[config.mk]
export PLATFORM = ihp-sg13g2
export DESIGN_NAME = serial_subtractor
export DESIGN_NICKNAME = d
export VERILOG_FILES = /design/src/rtl/serial_sub_pkg.sv /design/src/rtl/full_subtractor.sv /design/src/rtl/serial_subtractor.sv
export SDC_FILE = /design/constraint.sdc
export NUM_CORES = 1
export LEC_CHECK = 0
export BUFFER_PORTS_ARGS = -buffer_cell sg13g2_buf_2
export CORE_AREA = 20 20 83 86
export DETAILED_ROUTE_END_ITERATION = 7
export DIE_AREA = 0 0 103 106
export PLACE_DENSITY = 0.73
export SYNTH_ARGS = -nofsm -noshare
export SYNTH_HDL_FRONTEND = slang
export SYNTH_SLANG_ARGS = --single-unit
export TNS_END_PERCENT = 5
[constraint.sdc]
create_clock -name clk -period 3.3 [get_ports clk]
set_clock_uncertainty 0.2 [all_clocks]
set_input_delay 0.165 -clock clk [delete_from_list [all_inputs] [get_ports clk]]
set_output_delay 0.165 -clock clk [all_outputs]
set_load 0.05 [all_outputs]
[src/rtl/serial_sub_pkg.sv]
// Shared types and defaults for the bit-serial subtractor.
package serial_sub_pkg;

  typedef enum logic [1:0] {
    IDLE  = 2'd0,
    SHIFT = 2'd1,
    DONE  = 2'd2
  } sub_state_t;

  localparam int DEFAULT_WIDTH = 4;

endpackage

[src/rtl/full_subtractor.sv]
// One-bit full subtractor cell: d = x - y - bin, bout set on underflow.
module full_subtractor (
  input  logic x,
  input  logic y,
  input  logic bin,
  output logic d,
  output logic bout
);

  logic xy_eq;

  assign xy_eq = ~(x ^ y);
  assign d     = x ^ y ^ bin;
  // Borrow when y exceeds x outright, or when they tie and a borrow ripples in.
  assign bout  = (~x & y) | (xy_eq & bin);

endmodule

[src/rtl/serial_subtractor.sv]
// Bit-serial unsigned a - b, LSB first through one full_subtractor cell.
// Result is a (WIDTH+1)-bit two's-complement difference behind a valid/ready pair.
module serial_subtractor
  import serial_sub_pkg::*;
#(
  parameter int WIDTH = DEFAULT_WIDTH
) (
  input  logic             clk,
  input  logic             rst_n,
  input  logic             in_valid,
  output logic             in_ready,
  input  logic [WIDTH-1:0] a,
  input  logic [WIDTH-1:0] b,
  output logic             out_valid,
  input  logic             out_ready,
  output logic [WIDTH:0]   diff
);

  localparam int CW = (WIDTH > 1) ? $clog2(WIDTH) : 1;

  sub_state_t       state, nxt;
  logic [WIDTH-1:0] a_sr, b_sr, res_sr;
  logic             borrow;
  logic [CW-1:0]    cnt;
  logic [WIDTH:0]   diff_q;
  logic             fs_d, fs_bout;
  logic             accept, last;

  full_subtractor u_fs (
    .x    (a_sr[0]),
    .y    (b_sr[0]),
    .bin  (borrow),
    .d    (fs_d),
    .bout (fs_bout)
  );

  assign accept = in_valid && in_ready;
  assign last   = (cnt == CW'(WIDTH - 1));

  always_comb begin
    nxt = state;
    case (state)
      IDLE:    if (accept)    nxt = SHIFT;
      SHIFT:   if (last)      nxt = DONE;
      DONE:    if (out_ready) nxt = IDLE;
      default:                nxt = IDLE;
    endcase
  end

  always_ff @(posedge clk) begin
    if (!rst_n) begin
      state  <= IDLE;
      a_sr   <= '0;
      b_sr   <= '0;
      res_sr <= '0;
      borrow <= 1'b0;
      cnt    <= '0;
      diff_q <= '0;
    end else begin
      state <= nxt;
      case (state)
        IDLE: begin
          if (accept) begin
            a_sr   <= a;
            b_sr   <= b;
            res_sr <= '0;
            borrow <= 1'b0;
            cnt    <= '0;
          end
        end
        SHIFT: begin
          a_sr   <= {1'b0, a_sr[WIDTH-1:1]};
          b_sr   <= {1'b0, b_sr[WIDTH-1:1]};
          res_sr <= {fs_d, res_sr[WIDTH-1:1]};
          borrow <= fs_bout;
          cnt    <= cnt + CW'(1);
          // Final borrow is the sign bit of the widened difference.
          if (last) diff_q <= {fs_bout, fs_d, res_sr[WIDTH-1:1]};
        end
        default: ;
      endcase
    end
  end

  // Held low while reset is asserted so nothing is taken mid-reset.
  assign in_ready  = rst_n && (state == IDLE);
  assign out_valid = (state == DONE);
  assign diff      = diff_q;

endmodule

==> results of run 1 <==
-- worst min-delay path: stages --
cell     delay [ps]
buf_2            60
a22oi_1          70
o21ai_1          60
and2_1           80
-- layer usage --
layer	vias to the layer above	track usage
Metal2	314	0.134
Metal4	0	0.00276
Metal1	436	-
Metal3	19	0.0599
Metal5	-	0
-- area by class of cell --
cell class	count	area share
Clock buffer	5	0.0194
Multi-Input combinational cell	73	0.354
Timing Repair Buffer	26	0.106
Sequential cell	21	0.441
Tie cell	21	0.0653
Clock inverter	3	0.00699
Inverter	3	0.00699
-- synth_stat cells (2+ instances only) --
| cell type | instances |
|---|---|
| dfrbpq_1 | 21 |
| mux2_1 | 17 |
| and2_1 | 13 |
| nor2b_1 | 9 |
| a22oi_1 | 7 |
| nor2_1 | 5 |
| o21ai_1 | 5 |
| nand2_1 | 4 |
| inv_1 | 3 |
| a21oi_1 | 2 |
| nand2b_1 | 2 |
| nand3_1 | 2 |
| nor2_2 | 2 |
| or2_1 | 2 |
| xnor2_1 | 2 |
-- timing repair --
action / CTS / global route
hold buffers: 3 / 0
endpoints found under the setup margin: 0 / 0
endpoints found under the hold margin: 4 / 0
-- kinds of logic after synthesis --
group / Yosys count
and+or+nand+nor: 40
muxes: 17
xor gates and xnor gates: 2
buffers and inverters: 8
AOI/OAI and AO/OA: 14
DFF: 21
other: 1
-- flip-flops by register name, summed over array words and instances, names as in the netlist --
register,flops
a_sr,4
b_sr,4
cnt,2
res_sr,3
diff,5
borrow,1
state,2
-- where the power goes --
group / internal [W] / switching, W
registers: 0.000354 / 0.00000524
clock network: 0.0000330 / 0.0000572
logic: 0.0000261 / 0.0000219
total: 0.000413 / 0.0000843
-- metrics by stage --
step           worst slack, ps  cells   util  power [W]  area (um^2)
4_1_cts                   1990    152  0.619   0.000499         2340
3_5_place_dp              2140    141  0.589   0.000410         2220
5_1_grt                   1890    152  0.619   0.000513         2340
2_1_floorplan             2030    123      -   0.000400         2090
6_report                  2000    152  0.619   0.000497         2340
3_3_place_gp              2160    141  0.589   0.000408         2220
-- how the worst max path moves through the flow --
stage | to | depth (start not counted)
after floorplan | state[1] | 5
after global placement | b_sr[0] | 4
after detailed placement | a_sr[2] | 4
after CTS | out_valid | 3
after global routing | out_valid | 3
final | out_valid | 3
==> results_dict.tcl, run 1 <==
set metrics [dict create \
    status "finished, final reports clean" \
    top_layer "Metal4" \
    place_congestion 0.489 \
    route.detailed.drc 0 \
    ys_seq_elements 21 \
    grt_max_degree 9 \
    antenna_left 0 \
    holdPathEnd "a_sr[3]" \
    syn-instance-count 103 \
    numCtsBuffers 5 \
    clk-insertion-delay-late_ps 200 \
    ir_drop_uv 1590 \
    well_tap_count 0 \
    drive_gt1_frac 0.164 \
    cts.reportedPaths.clkPinSlew_ps 70 \
    p_leak_nw 98.7 \
    num_rows 16 \
    p_per_area_nw_per_um2 213 \
    slowest_delay_ps 240 \
    hold_start "a[3]" \
    worst_path_max_delay_cell "dfrbpq_1" \
    max_cap_violations 0 \
    path_cells "buf_1 -> nor2b_1 -> buf_2" \
    vias 769 \
    cts_resized 0 \
    ios 19 \
    setup_violations 0 \
    layout_commonest_cell "buf_2" \
    rrSetupSlack_ps 2130 \
    drt_pass1_iterations 4 \
    nFillCells 211 \
    slew_viol_final 0 \
    layout_common_cells "buf_2, dfrbpq_1, tiehi, mux2_1, and2_1" \
    overflow 0 \
    synth_area_um2 1950 \
    hold_violations 0 \
    min_path_type "input pin to flip-flop" \
    route.detailed.wl_per_inst_um 21.6 \
    synth_comb_area_leader "simple AND/OR/NAND/NOR gates" \
    timing.rr.end "a_sr[1]" \
    regArea_um2 1030 \
    worst_pin_slew_ps 224 \
    whs_path_depth 4 \
    dp_hpwl_um 2410 \
    synthTopCellsByArea "dfrbpq_1, mux2_1, and2_1" \
    dieArea_um2 10900 \
    reg2reg_from "state[1]" \
    synthSimpleGateAreaFrac 0.180 \
    layout-area-overhead-vs-synth_pct 19.8 \
    critPathLaunch "state[1]" \
    tritoncts "built" \
    track_usage 0.0462 \
    grt_pass1_vias 823 \
    clockBufferDepth 2 \
    post-cts-setup-buffer-count 0 \
    synth_xor_area_frac 0.0149 \
    ys_seq_area_frac 0.528 \
    vias_per_cell 5.06 \
    fmax_mhz 766 \
    multi_input_area_um2 827 \
    wl_metal2_um 1870 \
    fin_nets 163 \
    antenna_found_initial 0 \
    hold_ws_ps 53.7 \
    synth_ff_type "dfrbpq_1" \
    htree_levels 2 \
    period_share 0.395 \
    wl_um 3280 \
    n_antenna_cell 0 \
    crit_arrival_ps 940 \
    syn_area_per_cell_um2 18.9 \
    die_w_um 103 \
    coreArea_um2 3770 \
    initial_core_util 0.516 \
    crit_family "buffers and inverters" \
    root_buffer "buf_2" \
    reg2reg_depth 4 \
    synthDistinctLibCells 22 \
    synth_compound_gate_area_share 0.0716 \
    drtIter0Drc 40 \
    drv_fanout 0 \
    die_h_um 106 \
    crit_buf_inv 2 \
    critPathLaunchType "flip-flop" \
    synth_mux_area_frac 0.158 \
    rsz0062_at_grt "false" \
    wl_metal3_um 1250 \
    cp-end-kind "output port" \
    synth_top_area_cell "dfrbpq_1" \
    crit_type "flip-flop to output port" \
    numPortBuffers 18 \
    finalSetupTns_ps 0 \
    synth_top_cell_area_share 0.528 \
    ys_warn_count 1 \
    wl_metal4_um 152 \
    grt_pass1_wl_um 5270 \
    cts.sinks 21 \
    crit_fanout 8 \
    crit_required_ps 2930 \
    min_period_ps 1300 \
    slew_headroom 0.911 \
]
Note: power is estimated with default switching activity, not from simulation.
==> run 2: changes to the inputs <==
--- a/config.mk
+++ b/config.mk
@@ -6,10 +6,10 @@
 export NUM_CORES = 1
 export LEC_CHECK = 0
 export BUFFER_PORTS_ARGS = -buffer_cell sg13g2_buf_2
-export CORE_AREA = 20 20 83 86
+export CORE_MARGIN = 20
+export CORE_UTILIZATION = 50
 export DETAILED_ROUTE_END_ITERATION = 7
-export DIE_AREA = 0 0 103 106
-export PLACE_DENSITY = 0.73
+export PLACE_DENSITY = 0.76
 export SYNTH_ARGS = -nofsm -noshare
 export SYNTH_HDL_FRONTEND = slang
 export SYNTH_SLANG_ARGS = --single-unit
==> constraint.sdc (replaced) <==
create_clock -name clk -period 1.1 [get_ports clk]
set_clock_uncertainty 0.2 [all_clocks]
set_input_delay 0.055 -clock clk [delete_from_list [all_inputs] [get_ports clk]]
set_output_delay 0.055 -clock clk [all_outputs]
set_load 0.05 [all_outputs]
==> results_dict.tcl, run 2 (same netlist as run 1, synthesis figures left out) <==
set metrics [dict create \
    status "finished, violations left" \
    violations "negative hold slack" \
    hold_ws_ps -62.9 \
    layout_commonest_cell "buf_2" \
    top_usage_layer "Metal2" \
    timing.rr.end "diff[4]" \
    ctsHoldBuffers 7 \
    n_antenna_cell 0 \
    track_usage 0.0464 \
    setup_ws_ps 5.26 \
    root_buffer "buf_2" \
    wl_um 3350 \
    vias_per_cell 5.07 \
    cp-end-kind "flip-flop" \
    grtUsagemetal3 0.0677 \
    crit_buf_inv 0 \
    drt_pass1_iterations 4 \
    crit_fanout 6 \
    layout_common_cells "buf_2, tiehi, dfrbpq_1, mux2_1, and2_1" \
    min_path_type "input pin to flip-flop" \
    worst_pin_slew_ps 196 \
    htree_levels 2 \
    numPortBuffers 18 \
    drv_fanout 0 \
    nFillCells 153 \
    reg2reg_from "state[0]" \
    drive_gt1_frac 0.220 \
    dp_slack_ps -8.63 \
    drtIter0Drc 65 \
    cts.reportedPaths.clkPinSlew_ps 60 \
    slew_viol_final 0 \
    whs_path_depth 4 \
    holdPathEnd "state[0]" \
    final_util 0.731 \
    route.detailed.drc 0 \
    num_rows 15 \
    clk-insertion-delay-late_ps 200 \
    numCtsBuffers 5 \
    clockBufferDepth 2 \
    hold_start "rst_n" \
    antenna_left 0 \
    period_share 0.995 \
    initial_core_util 0.555 \
    dp_hpwl_um 2540 \
    crit_type "flip-flop to flip-flop" \
    fmax_mhz 913 \
    place_congestion 0.490 \
    die_w_um 102 \
    path_cells "nand3_1 -> nor2_2 -> mux2_1 -> and2_1" \
    layout-area-overhead-vs-synth_pct 31.8 \
    vias 852 \
    critPathLaunchType "flip-flop" \
    slowest_delay_ps 210 \
    overflow 0 \
    coreArea_um2 3510 \
    grt_use_metal4 0.00183 \
    min_period_ps 1090 \
    ios 19 \
    crit_family "simple AND/OR/NAND/NOR gates" \
    grt_pass1_wl_um 5180 \
    slew_headroom 0.922 \
    rrSetupSlack_ps 5 \
    crit_arrival_ps 980 \
    p_leak_nw 77.1 \
    well_tap_count 0 \
    hold_violations 1 \
    grt_max_degree 9 \
    ir_drop_uv 4110 \
    grt_pass1_vias 857 \
    largest_reg_flops 5 \
    setup_violations 0 \
    reg2reg_depth 4 \
    max_cap_violations 0 \
    worst_path_max_delay_cell "dfrbpq_2" \
    antenna_found_initial 0 \
    dieArea_um2 10500 \
    die_h_um 102 \
    fin_nets 179 \
    p_per_area_nw_per_um2 592 \
    grt_use_metal2 0.123 \
    crit_required_ps 990 \
    rsz0062_at_grt "true" \
    route.detailed.wl_per_inst_um 19.9 \
    tritoncts "built" \
    cts.sinks 21 \
]
-- run 2: changes by cell type in the layout (fill, tap and decap cells not counted), moves of 2 or more --
cell | previous run | this run
dfrbpq_2 | 0 | 3
nor2b_2 | 0 | 2
buf_1 | 5 | 12
dfrbpq_1 | 21 | 18
buf_8 | 0 | 3
dlygate4sd3_1 | 3 | 7
nor2b_1 | 9 | 7
-- run 2: routing by layer --
layer | routed length (um) | vias up
Metal1 | - | 473
Metal2 | 1960 | 359
Metal3 | 1300 | 18
Metal4 | 86 | 2
Metal5 | 5 | -
-- run 2: worst max path at each step --
stage / startpoint / end / slack, ps / cells past startpoint
final: state[0] / diff[4] / 5 / 4
after global routing: state[0] / diff[3] / -60 / 5
after CTS: cnt[0] / diff[4] / -6 / 4
after detailed placement: state[0] / diff[4] / -9 / 4
after global placement: state[0] / diff[0] / 50 / 4
after floorplan: state[1] / state[1] / 4 / 5
-- run 2: area by class of cell --
| type | instances | area (um^2) | share of cell area |
|---|---|---|---|
| flip-flops and latches | 21 | 1030 | 0.403 |
| repair buffers | 42 | 459 | 0.179 |
| clock inverters | 3 | 16.3 | 0.00636 |
| tie cells | 21 | 152 | 0.0594 |
| inverters | 3 | 16.3 | 0.00636 |
| clock buffers | 5 | 45.4 | 0.0177 |
| multi-input cells | 73 | 844 | 0.329 |
-- run 2: worst min-delay path: stages --
cell and delay (ps):
buf_2 70, buf_1 90, nand2b_2 50, nor3_1 40
-- run 2: through the flow --
step	hold slack [ps]	std cells	setup TNS [ps]	area, um^2	total power, W
5_1_grt	-49.0	168	-311	2570	0.00156
3_5_place_dp	88.5	151	-8.63	2320	0.00124
4_1_cts	-60.5	166	-6.19	2500	0.00151
2_1_floorplan	-37.5	123	0	2100	0.00120
3_3_place_gp	85.2	151	0	2320	0.00123
6_report	-62.9	168	0	2570	0.00152
-- run 2: what timing repair did --
action / CTS / global route
gates cloned: 0 / 0
setup buffers: 0 / 2
endpoints found under the setup margin: 6 / 14
pin swaps: 2 / 4
endpoints found under the hold margin: 16 / 1
gates resized for setup: 2 / 11
-- run 2: where the power goes --
group | switching, W | total (W) | internal, W
Sequential | 0.0000131 | 0.00108 | 0.00106
Clock | 0.000169 | 0.000268 | 0.0000990
Combinational | 0.0000748 | 0.000176 | 0.000101
Total | 0.000257 | 0.00152 | 0.00126
